===== src/rtl/mips_pkg.sv =====
// Shared fetch-stage types: FSM state, FIFO entry layout and default depth.
package mips_pkg;

  typedef enum logic [1:0] {
    IDLE    = 2'd0,
    REQ     = 2'd1,
    WAIT    = 2'd2,
    DISCARD = 2'd3
  } fetch_state_e;

  typedef struct packed {
    logic [31:0] pc;
    logic [31:0] instr;
    logic        exc;
  } fetch_entry_t;

  localparam int ENTRY_W              = 65;
  localparam int IFETCH_DEPTH_DEFAULT = 2;

  function automatic logic [31:0] word_align(input logic [31:0] addr);
    return {addr[31:2], 2'b00};
  endfunction

endpackage


===== src/rtl/ifetch_fifo.sv =====
// Instruction buffer: DEPTH entries (power of two), push/pop/flush, head from registers.
module ifetch_fifo
  import mips_pkg::*;
#(
  parameter int DEPTH = IFETCH_DEPTH_DEFAULT
) (
  input  logic                        clk,
  input  logic                        rst_n,
  input  logic                        flush_i,
  input  logic                        push_i,
  input  logic [ENTRY_W-1:0]          push_data_i,
  input  logic                        pop_i,
  output logic                        head_valid_o,
  output logic [ENTRY_W-1:0]          head_o,
  output logic [$clog2(DEPTH):0]      count_o
);

  localparam int AW = $clog2(DEPTH);
  localparam int CW = AW + 1;

  logic [ENTRY_W-1:0] mem_q [DEPTH];
  logic [ENTRY_W-1:0] mem_d [DEPTH];
  logic [AW-1:0]      rd_ptr_q, rd_ptr_d;
  logic [AW-1:0]      wr_ptr_q, wr_ptr_d;
  logic [CW-1:0]      count_q, count_d;
  logic               pop_ok_s, wr_ok_s;

  // Pointer/count/storage update; flush wins over any same-cycle push or pop.
  always_comb begin
    mem_d    = mem_q;
    rd_ptr_d = rd_ptr_q;
    wr_ptr_d = wr_ptr_q;
    count_d  = count_q;
    pop_ok_s = pop_i & (count_q != {CW{1'b0}});
    // A full FIFO still accepts a push when the head is popped in the same cycle.
    wr_ok_s  = push_i & ((count_q < CW'(DEPTH)) | pop_ok_s);
    if (flush_i) begin
      rd_ptr_d = {AW{1'b0}};
      wr_ptr_d = {AW{1'b0}};
      count_d  = {CW{1'b0}};
    end else begin
      if (wr_ok_s) begin
        mem_d[wr_ptr_q] = push_data_i;
        wr_ptr_d        = wr_ptr_q + {{(AW-1){1'b0}}, 1'b1};
      end else begin
        wr_ptr_d = wr_ptr_q;
      end
      if (pop_ok_s) begin
        rd_ptr_d = rd_ptr_q + {{(AW-1){1'b0}}, 1'b1};
      end else begin
        rd_ptr_d = rd_ptr_q;
      end
      count_d = count_q + {{(CW-1){1'b0}}, wr_ok_s} - {{(CW-1){1'b0}}, pop_ok_s};
    end
  end

  // FIFO state registers.
  always_ff @(posedge clk or negedge rst_n) begin
    if (!rst_n) begin
      for (int i = 0; i < DEPTH; i++) begin
        mem_q[i] <= {ENTRY_W{1'b0}};
      end
      rd_ptr_q <= {AW{1'b0}};
      wr_ptr_q <= {AW{1'b0}};
      count_q  <= {CW{1'b0}};
    end else begin
      mem_q    <= mem_d;
      rd_ptr_q <= rd_ptr_d;
      wr_ptr_q <= wr_ptr_d;
      count_q  <= count_d;
    end
  end

  assign head_valid_o = (count_q != {CW{1'b0}});
  assign head_o       = mem_q[rd_ptr_q];
  assign count_o      = count_q;

endmodule


===== src/rtl/ifetch.sv =====
// Instruction fetch: req/gnt/rvalid memory handshake, PC back-pressure, flush of stale fetches.
// Optional misaligned-PC trap entries are enabled by defining IFETCH_MISALIGN_TRAP_EN.
module ifetch
  import mips_pkg::*;
#(
  parameter int DEPTH = IFETCH_DEPTH_DEFAULT
) (
  input  logic        clk,
  input  logic        R,
  input  logic [31:0] pc_i,
  output logic        pc_hold_o,
  input  logic        flush_i,
  output logic        imem_req_o,
  output logic [31:0] imem_addr_o,
  input  logic        imem_gnt_i,
  input  logic        imem_rvalid_i,
  input  logic [31:0] imem_rdata_i,
  output logic        if_valid_o,
  output logic [31:0] if_instr_o,
  output logic [31:0] if_pc_o,
  output logic        if_exc_o,
  input  logic        if_ready_i
);

  localparam int CW = $clog2(DEPTH) + 1;

  fetch_state_e       state_q, state_d;
  logic [31:0]        req_pc_q, req_pc_d;
  logic [CW-1:0]      count_s;
  logic               has_room_s, misalign_s, granted_s, trap_push_s, push_s, pop_s;
  logic               head_valid_s;
  logic [ENTRY_W-1:0] head_raw_s;
  fetch_entry_t       push_entry_s, head_s;

`ifdef IFETCH_MISALIGN_TRAP_EN
  assign misalign_s = (pc_i[1:0] != 2'b00);
`else
  assign misalign_s = 1'b0;
`endif

  assign has_room_s = (count_s < CW'(DEPTH));

  // State and request-PC registers.
  always_ff @(posedge clk or negedge R) begin
    if (!R) begin
      state_q  <= IDLE;
      req_pc_q <= 32'h0000_0000;
    end else begin
      state_q  <= state_d;
      req_pc_q <= req_pc_d;
    end
  end

  // Next-state logic; flush redirects any accepted or pending fetch into DISCARD.
  always_comb begin
    state_d  = state_q;
    req_pc_d = req_pc_q;
    case (state_q)
      IDLE: state_d = REQ;
      REQ: begin
        if (granted_s) begin
          req_pc_d = pc_i;
          state_d  = flush_i ? DISCARD : WAIT;
        end else begin
          state_d = REQ;
        end
      end
      WAIT: begin
        if (imem_rvalid_i) begin
          state_d = REQ;
        end else if (flush_i) begin
          state_d = DISCARD;
        end else begin
          state_d = WAIT;
        end
      end
      DISCARD: begin
        if (imem_rvalid_i) begin
          state_d = REQ;
        end else begin
          state_d = DISCARD;
        end
      end
      default: state_d = IDLE;
    endcase
  end

  // Handshake outputs and FIFO push selection.
  always_comb begin
    imem_req_o  = 1'b0;
    trap_push_s = 1'b0;
    if (state_q == REQ) begin
      imem_req_o  = has_room_s & ~misalign_s;
      trap_push_s = has_room_s & misalign_s;
    end else begin
      imem_req_o  = 1'b0;
      trap_push_s = 1'b0;
    end
    granted_s   = imem_req_o & imem_gnt_i;
    pc_hold_o   = ~(granted_s | trap_push_s);
    imem_addr_o = word_align(pc_i);
    push_s      = trap_push_s | ((state_q == WAIT) & imem_rvalid_i & ~flush_i);
    if (trap_push_s) begin
      push_entry_s = '{pc: pc_i, instr: 32'h0000_0000, exc: 1'b1};
    end else begin
      push_entry_s = '{pc: req_pc_q, instr: imem_rdata_i, exc: 1'b0};
    end
  end

  assign pop_s = head_valid_s & if_ready_i;

  ifetch_fifo #(
    .DEPTH (DEPTH)
  ) u_fifo (
    .clk          (clk),
    .rst_n        (R),
    .flush_i      (flush_i),
    .push_i       (push_s),
    .push_data_i  (push_entry_s),
    .pop_i        (pop_s),
    .head_valid_o (head_valid_s),
    .head_o       (head_raw_s),
    .count_o      (count_s)
  );

  assign head_s     = fetch_entry_t'(head_raw_s);
  assign if_valid_o = head_valid_s;
  assign if_instr_o = head_s.instr;
  assign if_pc_o    = head_s.pc;
  assign if_exc_o   = head_s.exc;

endmodule


===== config.mk =====
export PLATFORM = ihp-sg13g2
export DESIGN_NAME = ifetch
export DESIGN_NICKNAME = d
export VERILOG_FILES = /design/src/rtl/mips_pkg.sv /design/src/rtl/ifetch_fifo.sv /design/src/rtl/ifetch.sv
export SDC_FILE = /design/constraint.sdc
export NUM_CORES = 1
export LEC_CHECK = 0
export BUFFER_PORTS_ARGS = -buffer_cell sg13g2_buf_2
export CORE_ASPECT_RATIO = 1.5
export CORE_MARGIN = 20
export CORE_UTILIZATION = 50
export DETAILED_ROUTE_END_ITERATION = 8
export PLACE_DENSITY = 0.75
export SETUP_SLACK_MARGIN = 0.2
export SLEW_MARGIN = 20
export SYNTH_ARGS = -nofsm -noshare
export SYNTH_HDL_FRONTEND = slang
export SYNTH_SLANG_ARGS = --single-unit

===== constraint.sdc =====
create_clock -name clk -period 3.4 [get_ports clk]
set_input_delay 0.34 -clock clk [delete_from_list [all_inputs] [get_ports clk]]
set_output_delay 0.34 -clock clk [all_outputs]
set_load 0.005 [all_outputs]

===== ihp-sg13g2_excerpts/config.mk =====
# Excerpt of ihp-sg13g2/config.mk
# The design's config.mk overrides what is set with ?=.
export DONT_USE_CELLS += \
sg13g2_lgcp_1 \
sg13g2_sighold \
sg13g2_slgcp_1 \
sg13g2_dfrbp_2
export IO_PLACER_V ?= Metal2
export IO_PLACER_H ?= Metal3
export MIN_ROUTING_LAYER    ?= Metal2
export MAX_ROUTING_LAYER    ?= Metal5

===== ihp-sg13g2_excerpts/tech.lef =====
# Excerpt of ihp-sg13g2/lef/sg13g2_tech.lef
LAYER Metal1
  TYPE ROUTING ;
  DIRECTION HORIZONTAL ;
  PITCH 0.42 ;
  WIDTH 0.16 ;
END Metal1
LAYER Metal2
  TYPE ROUTING ;
  DIRECTION VERTICAL ;
  PITCH 0.48 ;
  WIDTH 0.20 ;
END Metal2
LAYER Metal3
  TYPE ROUTING ;
  DIRECTION HORIZONTAL ;
  PITCH 0.42 ;
  WIDTH 0.20 ;
END Metal3
LAYER Metal4
  TYPE ROUTING ;
  DIRECTION VERTICAL ;
  PITCH 0.48 ;
  WIDTH 0.20 ;
END Metal4
LAYER Metal5
  TYPE ROUTING ;
  DIRECTION HORIZONTAL ;
  PITCH 0.42 ;
  WIDTH 0.20 ;
END Metal5
# Excerpt of ihp-sg13g2/lef/sg13g2_stdcell.lef
SITE CoreSite
  CLASS CORE ;
  SIZE 0.48 BY 3.78 ;
END CoreSite

===== ihp-sg13g2_excerpts/setRC.tcl =====
# Excerpt of ihp-sg13g2/setRC.tcl
# Resistance in kohm and capacitance in pF, per um of wire. Final timing uses extracted values instead.
set_layer_rc -layer Metal2 -resistance 2.53519E-03 -capacitance 1.69121E-04
set_layer_rc -layer Metal3 -resistance 1.54329E-03 -capacitance 1.82832E-04
set_layer_rc -layer Metal4 -resistance 6.31424E-04 -capacitance 1.66454E-04
set_layer_rc -layer Metal5 -resistance 6.84051E-04 -capacitance 8.57431E-05
set_wire_rc -signal -resistance 2.07259E-03 -capacitance 1.73072E-04
set_wire_rc -clock -resistance 2.48603E-03 -capacitance 1.44812E-04

===== ihp-sg13g2_excerpts/cells.lib =====
/* Excerpt of the cell library that the flow read, with its values unchanged. It holds, for a
   selection of cell families, the type with the most instances after synthesis of the first run. It
   also covers part of the worst setup path after synthesis of the first run. Some of that path's
   arcs have their delay table, in full. The other tables are samples, cut to their first index
   points. Other cells, attributes and tables are omitted. */
/* ihp-sg13g2/lib/sg13g2_stdcell_typ_1p20V_25C.lib */
library (sg13g2_stdcell_typ_1p20V_25C) {
  delay_model : table_lookup;
  capacitive_load_unit (1,pf);
  leakage_power_unit : "1pW";
  time_unit : "1ns";
  voltage_unit : "1V";
  nom_temperature : 25;
  nom_voltage : 1.2;
  operating_conditions (sg13g2_stdcell_typ_1p20V_25C) {
    process : 1;
    temperature : 25;
    voltage : 1.2;
  }
  power_lut_template (POWER_7x7ds1) {
    variable_1 : input_transition_time;
    variable_2 : total_output_net_capacitance;
  }
  lu_table_template (TIMING_DELAY_7x7ds1) {
    variable_1 : input_net_transition;
    variable_2 : total_output_net_capacitance;
  }
  power_lut_template (passive_POWER_7x1ds1) {
    variable_1 : input_transition_time;
  }
  cell (sg13g2_buf_1) {
    area : 7.2576;
    cell_leakage_power : 110.317;
    pin (X) {
      direction : "output";
      function : "A";
      max_capacitance : 0.3;
    }
    pin (A) {
      direction : "input";
      capacitance : 0.00226339;
      rise_capacitance : 0.00229273;
      fall_capacitance : 0.00223405;
    }
  }
  cell (sg13g2_dfrbpq_1) {
    area : 48.9888;
    cell_leakage_power : 510.516;
    pin (Q) {
      direction : "output";
      function : "IQ";
      max_capacitance : 0.3;
    }
    pin (CLK) {
      direction : "input";
      capacitance : 0.00276968;
      rise_capacitance : 0.00296935;
      fall_capacitance : 0.00253673;
      internal_power () {
        rise_power (passive_POWER_7x1ds1) {
          index_1 ("0.0186, 0.0966");
          values ( \
            "0.0110468, 0.0106605" \
          );
        }
      }
    }
    pin (D) {
      direction : "input";
      capacitance : 0.00141962;
      rise_capacitance : 0.00140953;
      fall_capacitance : 0.00142972;
    }
    pin (RESET_B) {
      direction : "input";
      capacitance : 0.00508666;
      rise_capacitance : 0.00509659;
      fall_capacitance : 0.00507838;
    }
    ff (IQ,IQN) {
      clear : "RESET_B'";
      clocked_on : "CLK";
      next_state : "D";
    }
  }
  cell (sg13g2_inv_1) {
    area : 5.4432;
    cell_leakage_power : 63.0032;
    pin (Y) {
      direction : "output";
      function : "!(A)";
      max_capacitance : 0.3;
    }
    pin (A) {
      direction : "input";
      capacitance : 0.00286745;
      rise_capacitance : 0.0029192;
      fall_capacitance : 0.00281571;
    }
  }
  cell (sg13g2_mux2_1) {
    area : 18.144;
    cell_leakage_power : 246.339;
    pin (X) {
      direction : "output";
      function : "(!S*A0)+(S*A1)";
      max_capacitance : 0.3;
      internal_power () {
        related_pin : "S";
        rise_power (POWER_7x7ds1) {
          index_1 ("0.0186, 0.0966");
          index_2 ("0.001, 0.0234, 0.039");
          values ( \
            "0.00907677, 0.00945737, 0.00948487", \
            "0.00898543, 0.00934673, 0.00940513" \
          );
        }
      }
    }
    pin (A0) {
      direction : "input";
      capacitance : 0.00278055;
      rise_capacitance : 0.00282301;
      fall_capacitance : 0.00273808;
    }
    pin (A1) {
      direction : "input";
      capacitance : 0.00288461;
      rise_capacitance : 0.0029269;
      fall_capacitance : 0.00284232;
    }
    pin (S) {
      direction : "input";
      capacitance : 0.00505031;
      rise_capacitance : 0.00509659;
      fall_capacitance : 0.00500403;
    }
  }
  cell (sg13g2_nand3b_1) {
    area : 12.7008;
    pin (Y) {
      direction : "output";
      function : "!(!A_N*B*C)";
      max_capacitance : 0.3;
      timing () {
        related_pin : "C";
        timing_sense : negative_unate;
        timing_type : combinational;
        cell_fall (TIMING_DELAY_7x7ds1) {
          index_1 ("0.0186, 0.0966, 0.174, 0.3294, 0.6408, 1.263, 2.5074");
          index_2 ("0.001, 0.0234, 0.039, 0.0648, 0.108, 0.18, 0.3");
          values ( \
            "0.0602347, 0.196311, 0.289526, 0.443685, 0.701302, 1.13078, 1.84671", \
            "0.0852217, 0.226951, 0.320666, 0.475036, 0.733121, 1.16292, 1.87931", \
            "0.10193, 0.253028, 0.347963, 0.502714, 0.761096, 1.19073, 1.90678", \
            "0.125252, 0.297875, 0.3982, 0.556315, 0.81563, 1.24579, 1.96327", \
            "0.156048, 0.372453, 0.48493, 0.655241, 0.923731, 1.35708, 2.07363", \
            "0.194118, 0.488339, 0.623842, 0.820704, 1.115, 1.57035, 2.29791", \
            "0.252543, 0.653643, 0.835225, 1.07949, 1.42691, 1.93549, 2.71271" \
          );
        }
      }
    }
    pin (A_N) {
      direction : "input";
      capacitance : 0.00222256;
      rise_capacitance : 0.00225252;
      fall_capacitance : 0.00219259;
    }
    pin (B) {
      direction : "input";
      capacitance : 0.00297309;
      rise_capacitance : 0.00307879;
      fall_capacitance : 0.00286738;
    }
    pin (C) {
      direction : "input";
      capacitance : 0.00298984;
      rise_capacitance : 0.00311115;
      fall_capacitance : 0.00286853;
    }
  }
  cell (sg13g2_nor3_2) {
    area : 16.3296;
    pin (Y) {
      direction : "output";
      function : "!(A+B+C)";
      max_capacitance : 0.6;
      timing () {
        related_pin : "B";
        timing_sense : negative_unate;
        timing_type : combinational;
        cell_rise (TIMING_DELAY_7x7ds1) {
          index_1 ("0.0186, 0.0966, 0.174, 0.3294, 0.6408, 1.263, 2.5074");
          index_2 ("0.001, 0.0468, 0.078, 0.1296, 0.216, 0.36, 0.6");
          values ( \
            "0.0646975, 0.269395, 0.406645, 0.633352, 1.01275, 1.64505, 2.69874", \
            "0.0892436, 0.298488, 0.43628, 0.663492, 1.04352, 1.67575, 2.72967", \
            "0.103805, 0.324675, 0.46273, 0.689967, 1.07028, 1.70316, 2.75697", \
            "0.121817, 0.374676, 0.516109, 0.744561, 1.12484, 1.75806, 2.81241", \
            "0.144463, 0.459076, 0.61494, 0.853322, 1.23753, 1.87139, 2.92623", \
            "0.178861, 0.584793, 0.771326, 1.04058, 1.44919, 2.09473, 3.1501", \
            "0.233236, 0.762208, 1.00207, 1.33103, 1.8054, 2.50736, 3.5984" \
          );
        }
      }
    }
    pin (A) {
      direction : "input";
      capacitance : 0.00575969;
      rise_capacitance : 0.00569391;
      fall_capacitance : 0.00582547;
    }
    pin (B) {
      direction : "input";
      capacitance : 0.0057518;
      rise_capacitance : 0.00575015;
      fall_capacitance : 0.00575344;
    }
    pin (C) {
      direction : "input";
      capacitance : 0.00557185;
      rise_capacitance : 0.00574315;
      fall_capacitance : 0.00540054;
    }
  }
}

======== After elaboration in Yosys (flattened, before gate mapping) ========
Index checks and enable logic that the tools add are counted.
operators by class
  reduce and logical (&&, ||, !) cells .... 7
  order comparisons ....................... 4
  equality and inequality tests ........... 3
  mux-type cells .......................... 17
  bitwise gates (word level) .............. 11
  add/subtract/negate cells ............... 4
operator list
  kind                                                                  number
  65-bit two-way mux                                                    4
  130-bit bitwise mux                                                   1
  65-bit demux with 1-bit select                                        1
  2-bit two-way mux                                                     4
  2-bit case mux with 4 select lines                                    1
  1-bit AND                                                             6
  1-bit two-way mux                                                     6
  2-bit nonzero test                                                    3
  2-bit == test, second input constant                                  2
  2-bit greater-or-equal comparator, second input constant              2
  1-bit inverter with 2-bit output                                      2
  2-bit AND reduction                                                   2
  1-bit adder, second input constant                                    2
  2-bit by 1-bit adder with 2-bit output                                1
  2-bit by 1-bit == test with 1-bit output, second input constant       1
  2-bit zero test                                                       1
  2-bit by 1-bit < comparator with 1-bit output, second input constant  1
  2-bit < comparator, second input constant                             1
  1-bit inverter                                                        2
  2-bit by 1-bit subtractor with 2-bit output                           1
  1-bit logical AND                                                     1
  1-bit OR                                                              1
word-level totals
  word-level logic and storage cells ...... 53
  output and inout port bits .............. 100
  bits of input ports ..................... 70
  flip-flop bits (word level) ............. 168

======== Longest topological paths before layout ========
Gate-level depths: netlist of the first run.
  word-level depth ........................ 8
  mapped depth ............................ 7
  mapped depth without buffers ............ 5

======== Cells and area by module ========
A second synthesis of the first run with hierarchy kept.
unflattened totals
  cell total of the unflattened synthesis .. 494
  area total of the unflattened synthesis .. 13624.3 um2
modules (own cells, without submodules)
  module       cells an instance  instances  area an instance (um2)  sequential area each (um2)
  ifetch_fifo  380                1          10886.4                 6564.5
  ifetch       114                1          2737.9                  1665.6

======== Worst setup path after synthesis of the first run ========
No wires, ideal clock.
  path type ............................... input to register
  start point ............................. input port imem_rvalid_i
  end point ............................... register u_fifo.mem_q[129] (netlist name)
  required time ........................... 3.278 ns
  arrival time ............................ 1.122 ns
  buffers on the path ..................... 3
  path slack .............................. 2.156 ns
  setup time .............................. 0.122 ns
  stages .................................. 7
  path through ............................ nand3b_1 > buf_4 > nor3_2 > nor2b_2 > buf_16 > buf_16 > mux2_1
on the way
  cells in the longest elaborated chain, start to end .. 4
ends and longest elaborated chain
  item                             line               source
  from (decl)                      ifetch.sv:16       input logic imem_rvalid_i,
  1-bit AND (2 in a row)           ifetch.sv:102      push_s = trap_push_s | ((state_q == WAIT) & imem_rvalid_i & ~flush_i);
  1-bit AND                        ifetch_fifo.sv:36  wr_ok_s = push_i & ((count_q < CW'(DEPTH)) | pop_ok_s);
  2-bit AND reduction (no line)    --
  to (signal, indexed assignment)  ifetch_fifo.sv:61  mem_q[i] <= {ENTRY_W{1'b0}};
  to (signal assigned)             ifetch_fifo.sv:67  mem_q <= mem_d;
  to (decl)                        ifetch_fifo.sv:21  logic [ENTRY_W-1:0] mem_q [DEPTH];
No other way between the ends.
A chain may end at the register's enable or synchronous reset.

======== Worst setup path after layout of the first run ========
  start point ............................. register u_fifo.rd_ptr_q
  end point ............................... output port if_pc_o[11]
on the way
  cells in the longest elaborated chain, start to end .. 4
ends and longest elaborated chain
  item                                                    line               source
  from (decl)                                             ifetch_fifo.sv:23  logic [AW-1:0] rd_ptr_q, rd_ptr_d;
  from (signal assigned)                                  ifetch_fifo.sv:63  rd_ptr_q <= {AW{1'b0}};
  from (signal assigned)                                  ifetch_fifo.sv:68  rd_ptr_q <= rd_ptr_d;
  1-bit inverter with 2-bit output (not written as such)  ifetch_fifo.sv:75  assign head_o = mem_q[rd_ptr_q];
  65-bit two-way mux (not written as such) (3 in a row)   ifetch_fifo.sv:75
  to (decl)                                               ifetch.sv:20       output logic [31:0] if_pc_o,
No other way between the ends. The select of a mux whose other input is x is not followed.

======== Use of the excerpt's cells after synthesis of the first run ========
cells by type
  library cell                   number  total area (um2)
  mux2_1                         224     4064.3
  dfrbpq_1                       166     8132.1
  buf_1                          40      290.3
  inv_1                          6       32.7
  nor3_2                         1       16.3
  nand3b_1                       1       12.7
  types not in the excerpt (20)  45      778.3
  all cells                      483     13326.7

======== Worst setup path after synthesis of the first run, arc by arc ========
No wires, ideal clock.
launch
  path type ............................... input to register
  input arrival ........................... 0.3400 ns
arc by arc
  library cell  arc       edges         input slew (ns)  output load (pF)  arc delay (ns)  output arrival (ns)
  nand3b_1      C to Y    rise to fall  0.0000           0.0036            0.0696          0.4096
  buf_4         A to X    fall to fall  0.0587           0.0197            0.0948          0.5043
  nor3_2        B to Y    fall to rise  0.0313           0.0104            0.1110          0.6153
  nor2b_2       B_N to Y  rise to rise  0.1022           0.0173            0.1668          0.7821
  buf_16        A to X    rise to rise  0.0927           0.1244            0.1166          0.8986
  buf_16        A to X    rise to rise  0.0471           0.0510            0.0797          0.9783
  mux2_1        S to X    rise to fall  0.0278           0.0014            0.1438          1.1222
at the end point
  arrival time ............................ 1.1222 ns
  required time ........................... 3.2782 ns
  path slack .............................. 2.1561 ns

==> results_dict.tcl, run 1 <==
set metrics [dict create \
    tns_ns 0 \
    start_util_pct 51.0 \
    critical_path_class "reg2out" \
    ys_warn_count 1 \
    rows 52 \
    cts.reportedPaths.clkPinSlew_ns 0.03 \
    crit_fanout 8 \
    hold_violations 0 \
    drt-initial-drc-count 173 \
    synth-seq-cells 166 \
    maxSlewViolCount 0 \
    cts_tree "done" \
    taps 0 \
    yosysUniqueCellTypes 26 \
    relSlewSlack_pct 89.3 \
    maxCapViolations 0 \
    cts_resized 0 \
    clock.fmax_mhz 479 \
    finalSetupViolations 0 \
    track_usage_pct 7.62 \
    cp_data_arrival_time_ns 1.75 \
    dr_total_vias 4359 \
    syn_avg_cell_area_um2 27.6 \
    ir_worst_vdd_mv 3.20 \
    drt-total-wl_mm 23.4 \
    rsz0062_at_grt "no" \
    power_leakage_nw 767 \
    start_kind "register" \
    placed_area_mm2 0.0145 \
    status "finished, violations left" \
    final_area_mm2 0.0160 \
    layout_common_cells "224 x mux2_1, 167 x buf_2, 166 x dfrbpq_1, 58 x buf_1, 33 x buf_8" \
    wl_metal3_mm 10.4 \
    ys_seq_area_share_pct 61.0 \
    multi_input_area_mm2 0.00433 \
    violations "max-fanout violations" \
    worstSetupEndpointType "primary output" \
    portBuffers 166 \
    drv_fanout 1 \
    postCtsSetupBuffers 0 \
    wl_per_cell_um 33.2 \
    fin_util_pct 61.2 \
    gp_congestion 0.566 \
    totalPowerFinal_mw 6.24 \
    syn_area_mm2 0.0133 \
    overflow 0 \
    cts_buffers 49 \
    syn_to_final_growth_pct 20.0 \
    finalCritPeriodShare_pct 61.4 \
    worst_pin_slew_ns 0.268 \
    firstDrtPassIters 4 \
    nFillCells 1218 \
    metal2_length_mm 12.9 \
    wl_metal4_um 112 \
    synth.largest_area_cell "dfrbpq_1" \
    finClkSkew_ns 0.00498 \
    die-area_mm2 0.0416 \
    holdWs_ns 0.150 \
    grt_pass1_wl_mm 36.0 \
    insertion_delay_ns 0.36 \
    fin_ws_ns 1.31 \
    dp_hpwl_mm 18.1 \
    vias_per_cell 6.17 \
    netlist.area_leader.share_pct 61.0 \
    stdcell_count 706 \
    r2r_slack_ns 1.56 \
    fin_crit_ns 2.09 \
    postRouteAntennaNets 0 \
    pre_cts_slack_ns 1.33 \
    design.core.area_mm2 0.0261 \
    die_w_um 173 \
    htreeDepth 5 \
    route.detailed.drc 0 \
    grt_max_degree 17 \
    n_antenna_cell 0 \
    root_buffer "buf_8" \
    layout-drive-gt1-share_pct 30.9 \
    dpl.cell_count 651 \
    pin_count 170 \
    cp.required_ns 3.06 \
    mostFrequentLayoutCell "mux2_1" \
    yosys-top-cells-area "dfrbpq_1 61%, mux2_1 30%, buf_16 2.4%" \
    nNetsFinal 772 \
    synthCells 483 \
    worstHoldPathType "in2reg" \
    ctsHoldBuffers 0 \
    regArea_mm2 0.00813 \
    grt_pass1_vias 5019 \
    die_h_um 240 \
    cts_sinks 166 \
    antenna_found_initial 0 \
    power_density_mw_per_mm2 390 \
    clk_path_buf_depth 3 \
]
synth_stat cells:
cell	count
mux2_1	224
dfrbpq_1	166
buf_1	40
buf_16	7
buf_8	7
inv_1	6
nor2_1	5
buf_2	4
nand2_1	3
o21ai_1	3
and2_1	2
nor3_1	2
a21oi_1	1
a221oi_1	1
a22oi_1	1
and3_1	1
buf_4	1
nand2b_1	1
nand3b_1	1
nor2b_1	1
nor2b_2	1
nor3_2	1
or2_1	1
tielo	1
xnor2_1	1
xor2_1	1
cells by family after synthesis:
logic type / synth area share [%]
other cells: 0.0545
buf+inv: 6.43
compound gates: 0.463
mux: 30.5
flops: 61.0
simple gates: 1.32
xor+xnor: 0.218
final cells by class:
class                      instances  share of cell area [%]
sequential                       166                    50.9
multi-input combinational        251                    27.1
inverter                           6                   0.204
clock buffer                      49                    9.41
timing repair buffer             225                    12.1
clock inverter                     6                   0.204
tie                                3                   0.136
worst paths after layout:
check	cells past startpoint	end	from
setup / recovery	5	if_pc_o[11]	u_fifo.rd_ptr_q
hold / removal	2	u_fifo.wr_ptr_q	flush_i
setup reg to reg	7	u_fifo.mem_q[19]	state_q[0]
hold reg to reg	1	u_fifo.mem_q[122]	u_fifo.mem_q[122]
max in group asynchronous	5	u_fifo.mem_q[99]	R
min in group asynchronous	1	u_fifo.mem_q[63]	R
metal layers:
layer	global-route usage (%)	part of all wire, %
Metal3	11.8	44
Metal5	0	0
Metal4	0	0.48
Metal2	19.7	55
registers in the layout (all words and copies together), names as in the netlist:
name             flops
u_fifo.rd_ptr_q      1
req_pc_q            32
u_fifo.mem_q       128
u_fifo.count_o       2
state_q              2
u_fifo.wr_ptr_q      1
worst max-delay path, cell delays in order, from the launching register on:
cell	delay [ns]
dfrbpq_1	0.30
buf_2	0.21
buf_1	0.25
buf_1	0.29
mux2_1	0.23
buf_2	0.09
report_power, final:
part / total, mW / internal (mW) / switching [mW]
sequential: 3.40 / 3.24 / 0.164
combinational: 0.818 / 0.533 / 0.285
clock: 2.02 / 1.40 / 0.620
Note: power is estimated with default switching activity, not from simulation.
==> run 2, diff against run 1 <==
--- a/config.mk
+++ b/config.mk
@@ -8,9 +8,9 @@
 export BUFFER_PORTS_ARGS = -buffer_cell sg13g2_buf_2
 export CORE_ASPECT_RATIO = 1.5
 export CORE_MARGIN = 20
-export CORE_UTILIZATION = 50
+export CORE_UTILIZATION = 49
 export DETAILED_ROUTE_END_ITERATION = 8
-export PLACE_DENSITY = 0.75
+export PLACE_DENSITY = 0.77
 export SETUP_SLACK_MARGIN = 0.2
 export SLEW_MARGIN = 20
 export SYNTH_ARGS = -nofsm -noshare
==> constraint.sdc (replaced) <==
create_clock -name clk -period 1.9 [get_ports clk]
set_input_delay 0.19 -clock clk [delete_from_list [all_inputs] [get_ports clk]]
set_output_delay 0.19 -clock clk [all_outputs]
set_load 0.005 [all_outputs]
==> results_dict.tcl, run 2 (synthesis gave the netlist of run 1 again) <==
set metrics [dict create \
    sw_frac_of_total_pct 17.3 \
    rsz0062_at_grt "no" \
    dp_hpwl_mm 18.7 \
    hold_violations 0 \
    power_density_mw_per_mm2 689 \
    postRouteAntennaNets 0 \
    r2r_slack_ns 0.37 \
    grt_max_degree 17 \
    multi_input_area_mm2 0.00433 \
    ctsHoldBuffers 4 \
    relSlewSlack_pct 89.9 \
    largest_reg_flops 128 \
    die-area_mm2 0.0423 \
    track_usage_pct 7.80 \
    clkPwrFrac_pct 32.3 \
    cts_sinks 166 \
    route.detailed.drc 0 \
    top_register "u_fifo.mem_q" \
    layout_common_cells "224 x mux2_1, 178 x buf_2, 166 x dfrbpq_1, 56 x buf_1, 35 x buf_8" \
    drv_fanout 1 \
    wl_metal3_mm 10.5 \
    vias_per_cell 5.96 \
    clock.fmax_mhz 631 \
    start_kind "input pin" \
    fin_crit_ns 1.58 \
    gp_congestion 0.555 \
    power_switching_mw 1.94 \
    totalPowerFinal_mw 11.2 \
    fin_util_pct 61.5 \
    finalSetupViolations 0 \
    cts_tree "done" \
    regArea_mm2 0.00813 \
    violations "max-fanout violations" \
    pin_count 170 \
    finalCritPeriodShare_pct 83.4 \
    wl_metal4_um 163 \
    tns_ns 0 \
    nFillCells 1208 \
    worstHoldPathType "in2reg" \
    status "finished, violations left" \
    maxSlewViolCount 0 \
    htreeDepth 5 \
    die_h_um 242 \
    root_buffer "buf_8" \
    n_antenna_cell 0 \
    pre_cts_slack_ns 0.307 \
    overflow 0 \
    dr_total_vias 4323 \
    postCtsSetupBuffers 0 \
    nNetsFinal 791 \
    layout-drive-gt1-share_pct 32.1 \
    mostFrequentLayoutCell "mux2_1" \
    rows 52 \
    cts_resized 0 \
    crit_fanout 8 \
    cts_buffers 49 \
    firstDrtPassIters 5 \
    metal2_length_mm 13.7 \
    power_frac_comb_pct 13.3 \
    die_w_um 175 \
    grt_pass1_vias 4964 \
    worstSetupEndpointType "register" \
    start_util_pct 50.4 \
    grt_pass1_wl_mm 36.9 \
    finClkSkew_ns 0.00648 \
    cp.required_ns 2.14 \
    syn_to_final_growth_pct 21.9 \
    cts.reportedPaths.clkPinSlew_ns 0.03 \
    antenna_found_initial 0 \
    portBuffers 166 \
    drt-total-wl_mm 24.4 \
    design.core.area_mm2 0.0264 \
    pwr-share-seq_pct 54.4 \
    power_leakage_nw 776 \
    top_regs "u_fifo.mem_q: 128 flops, req_pc_q: 32 flops" \
    worst_pin_slew_ns 0.253 \
    clk_path_buf_depth 3 \
    fin_ws_ns 0.315 \
    critical_path_class "in2reg" \
    internal_power_mw 9.26 \
    wl_per_cell_um 33.7 \
    ir_worst_vdd_mv 7.69 \
    insertion_delay_ns 0.36 \
    drt-initial-drc-count 183 \
    maxCapViolations 0 \
    cp_data_arrival_time_ns 1.83 \
    taps 0 \
]
-- run 2: cell types whose count changed in the layout (fill, tap and decap cells not counted), sizes merged --
cell | previous run | this run
dlygate4sd3 | 0 | 6
buf | 274 | 287
-- run 2: per-layer routing --
layer	vias to the layer above	part of all wire (%)	global-route usage, %
Metal1	2295	-	-
Metal2	2002	56	20.4
Metal3	24	43	11.8
Metal4	2	0.67	0
Metal5	-	0.025	0
-- run 2: critical path, cell delays in order --
cell           delay (ns)
dlygate4sd3_1        0.34
buf_2                0.08
nand3b_1             0.23
nor3_2               0.18
nor2b_2              0.29
buf_8                0.15
buf_2                0.15
mux2_1               0.20
-- run 2: worst paths after layout --
path                             startpoint          endpoint  depth (start not counted)
hold / removal                     pc_i[15]      req_pc_q[15]                          2
setup reg to reg                 state_q[0]  u_fifo.mem_q[85]                          6
min in group asynchronous                 R  u_fifo.mem_q[77]                          2
hold reg to reg            u_fifo.mem_q[54]  u_fifo.mem_q[54]                          1
max in group asynchronous                 R  u_fifo.mem_q[35]                          4
setup / recovery              imem_rvalid_i  u_fifo.mem_q[85]                          8
-- run 2: layout make-up --
type / instances / area share, %
repair buffers: 244 / 13.5
flip-flops and latches: 166 / 50.0
clock buffers: 49 / 9.26
inverters: 6 / 0.201
tie cells: 3 / 0.134
clock inverters: 6 / 0.201
multi-input cells: 251 / 26.7
-- run 2: metrics by stage --
stage / cells / hold WS, ns / instance area (um^2)
after detailed placement: 664 / 0.309 / 14600
final: 725 / 0.0245 / 16200
after global placement: 664 / 0.308 / 14600
after global routing: 725 / 0.000979 / 16200
after floorplan: 485 / 0.246 / 13300
after CTS: 723 / 0.00304 / 16200
-- run 2: power by group through the flow --
stage,clock [mW],combinational (mW),sequential [mW]
after floorplan,0,0.832,6.01
after global placement,0,1.47,6.10
after detailed placement,0,1.50,6.13
after CTS,3.65,1.53,6.10
after global routing,3.80,1.63,6.16
final,3.62,1.49,6.09
==> run 3, diff against run 2 <==
==> constraint.sdc (replaced) <==
create_clock -name clk -period 1.25 [get_ports clk]
set_input_delay 0.125 -clock clk [delete_from_list [all_inputs] [get_ports clk]]
set_output_delay 0.125 -clock clk [all_outputs]
set_load 0.005 [all_outputs]
==> results_dict.tcl, run 3 (synthesis gave the netlist of run 1 again) <==
set metrics [dict create \
    final_area_mm2 0.0191 \
    nFillCells 928 \
    cts_buffers 49 \
    root_buffer "buf_8" \
    cts_tree "done" \
    gp_congestion 0.555 \
    cp_slowest_cell "dfrbpq_2" \
    holdWs_ns 0.0503 \
    taps 0 \
    vias_per_cell 5.97 \
    worstSetupEndpointType "register" \
    fin_crit_ns 1.20 \
    r2r_slack_ns 0.05 \
    top_regs "u_fifo.mem_q: 128 flops, req_pc_q: 32 flops" \
    drt-total-wl_mm 27.7 \
    cp_data_arrival_time_ns 1.44 \
    die_w_um 175 \
    relSlewSlack_pct 90.9 \
    largest_reg_flops 128 \
    min_path_cells 4 \
    die_h_um 242 \
    grt_pass1_vias 5395 \
    dpl.cell_count 661 \
    mostFrequentLayoutCell "mux2_1" \
    internal_power_mw 14.4 \
    overflow 0 \
    worst_pin_slew_ns 0.227 \
    postRouteAntennaNets 0 \
    clk_path_buf_depth 3 \
    start_util_pct 50.4 \
    clkPwrFrac_pct 31.7 \
    crit_path_max_incr_delay_ns 0.18 \
    power_frac_comb_pct 15.2 \
    layout_common_cells "224 x mux2_1, 175 x buf_2, 162 x dfrbpq_1, 67 x dlygate4sd3_1, 54 x buf_16" \
    maxCapViolations 0 \
    power_switching_mw 3.10 \
    portBuffers 166 \
    crit_fanout 7 \
    rows 52 \
    grt_max_degree 17 \
    design.core.area_mm2 0.0264 \
    layout-drive-gt1-share_pct 35.9 \
    violations "max-fanout violations" \
    nNetsFinal 876 \
    htreeDepth 5 \
    power_density_mw_per_mm2 913 \
    placed_area_mm2 0.0148 \
    wl_per_cell_um 34.2 \
    critical_path_class "reg2reg" \
    firstDrtPassIters 4 \
    timing.rr.end "u_fifo.mem_q[106]" \
    worstHoldPathType "in2reg" \
    pin_count 170 \
    status "finished, violations left" \
    pwr-share-seq_pct 53.1 \
    cts_sinks 166 \
    maxSlewViolCount 0 \
    route.detailed.drc 0 \
    fin_util_pct 72.4 \
    finalCritPeriodShare_pct 96.0 \
    die-area_mm2 0.0423 \
    dr_total_vias 4833 \
    path_cells "nand3b_1 -> nor3_2 -> nor2b_2 -> buf_8 -> buf_16 -> mux2_1" \
    worst_r2r_startpoint "state_q[0]" \
    startpoint "state_q[0]" \
    sw_frac_of_total_pct 17.8 \
    top_register "u_fifo.mem_q" \
    n_antenna_cell 0 \
    finalSetupViolations 0 \
    start_kind "register" \
    drt-initial-drc-count 227 \
    cp.required_ns 1.49 \
    grt_pass1_wl_mm 40.6 \
    finClkSkew_ns 0.0142 \
    rsz0062_at_grt "yes" \
    track_usage_pct 8.57 \
    dp_hpwl_mm 18.4 \
    cts.reportedPaths.clkPinSlew_ns 0.03 \
    antenna_found_initial 0 \
    ir_worst_vdd_mv 8.02 \
    multi_input_area_mm2 0.00433 \
    reg2reg_depth 6 \
    syn_to_final_growth_pct 43.6 \
    insertion_delay_ns 0.37 \
    regArea_mm2 0.00814 \
    stdcell_count 810 \
    hold_violations 0 \
    drv_fanout 1 \
    clock.fmax_mhz 833 \
    tns_ns 0 \
    power_leakage_nw 699 \
    crit_end "u_fifo.mem_q[106]" \
]
[run 3: cell count changes in the layout (fill, tap and decap cells not counted), moves of 3 or more]
cell	change
inv_1	-3
buf_1	-25
dfrbpq_1	-4
buf_8	+15
dlygate4sd3_1	+61
buf_2	-3
dfrbpq_2	+4
buf_16	+38
[run 3: what timing repair did]
| item | in CTS | in global routing |
|---|---|---|
| hold buffers | 67 | 0 |
| endpoints found under the setup margin | 218 | 222 |
| resized for setup | 96 | 44 |
| endpoints found under the hold margin | 102 | 0 |
| setup buffers | 12 | 15 |
| pin swaps | 4 | 5 |
[run 3: power by group through the flow]
stage,combinational [mW],clock (mW),sequential (mW)
finish,2.66,5.54,9.28
global route,2.88,5.82,9.36
CTS,2.51,5.57,9.26
detailed placement,2.28,0,9.31
global placement,2.25,0,9.26
floorplan,1.27,0,9.14
[run 3: how the worst min path moves through the flow]
stage                              from                end  slack (ns)
after detailed placement  imem_rvalid_i         state_q[1]        0.29
after CTS                    if_ready_i    u_fifo.rd_ptr_q        0.02
after global placement    imem_rvalid_i         state_q[1]        0.29
after floorplan                 flush_i  u_fifo.count_o[0]        0.18
final                        if_ready_i  u_fifo.count_o[1]        0.05
after global routing         if_ready_i  u_fifo.count_o[1]        0.04
[run 3: cell type report]
cell class                      count  share of cell area, %
Inverter                            6                  0.275
Tie cell                            3                  0.114
Clock inverter                      6                  0.171
Sequential cell                   166                   42.5
Clock buffer                       49                   7.86
Multi-Input combinational cell    251                   22.7
Timing Repair Buffer              329                   26.4
[run 3: routing by layer]
layer | GRT usage (%) | vias to the layer above | routed length (um)
Metal1 | - | 2468 | -
Metal2 | 22.7 | 2317 | 15500
Metal3 | 12.8 | 48 | 11700
Metal4 | 0 | 0 | 447
Metal5 | 0 | - | 0
[run 3: critical path: cells and delay by family (launching register included)]
family / cells / cell delay, ns
buf+inv: 2 / 0.23
flops: 1 / 0.18
mux: 1 / 0.15
simple gates: 3 / 0.49
[run 3: per-stage QoR]
stage / setup WS (ns) / power (mW)
global placement: 0.0342 / 11.5
detailed placement: 0.0162 / 11.6
floorplan: 0.157 / 10.4
finish: 0.0501 / 17.5
global route: -0.0321 / 18.1
CTS: 0.0634 / 17.3
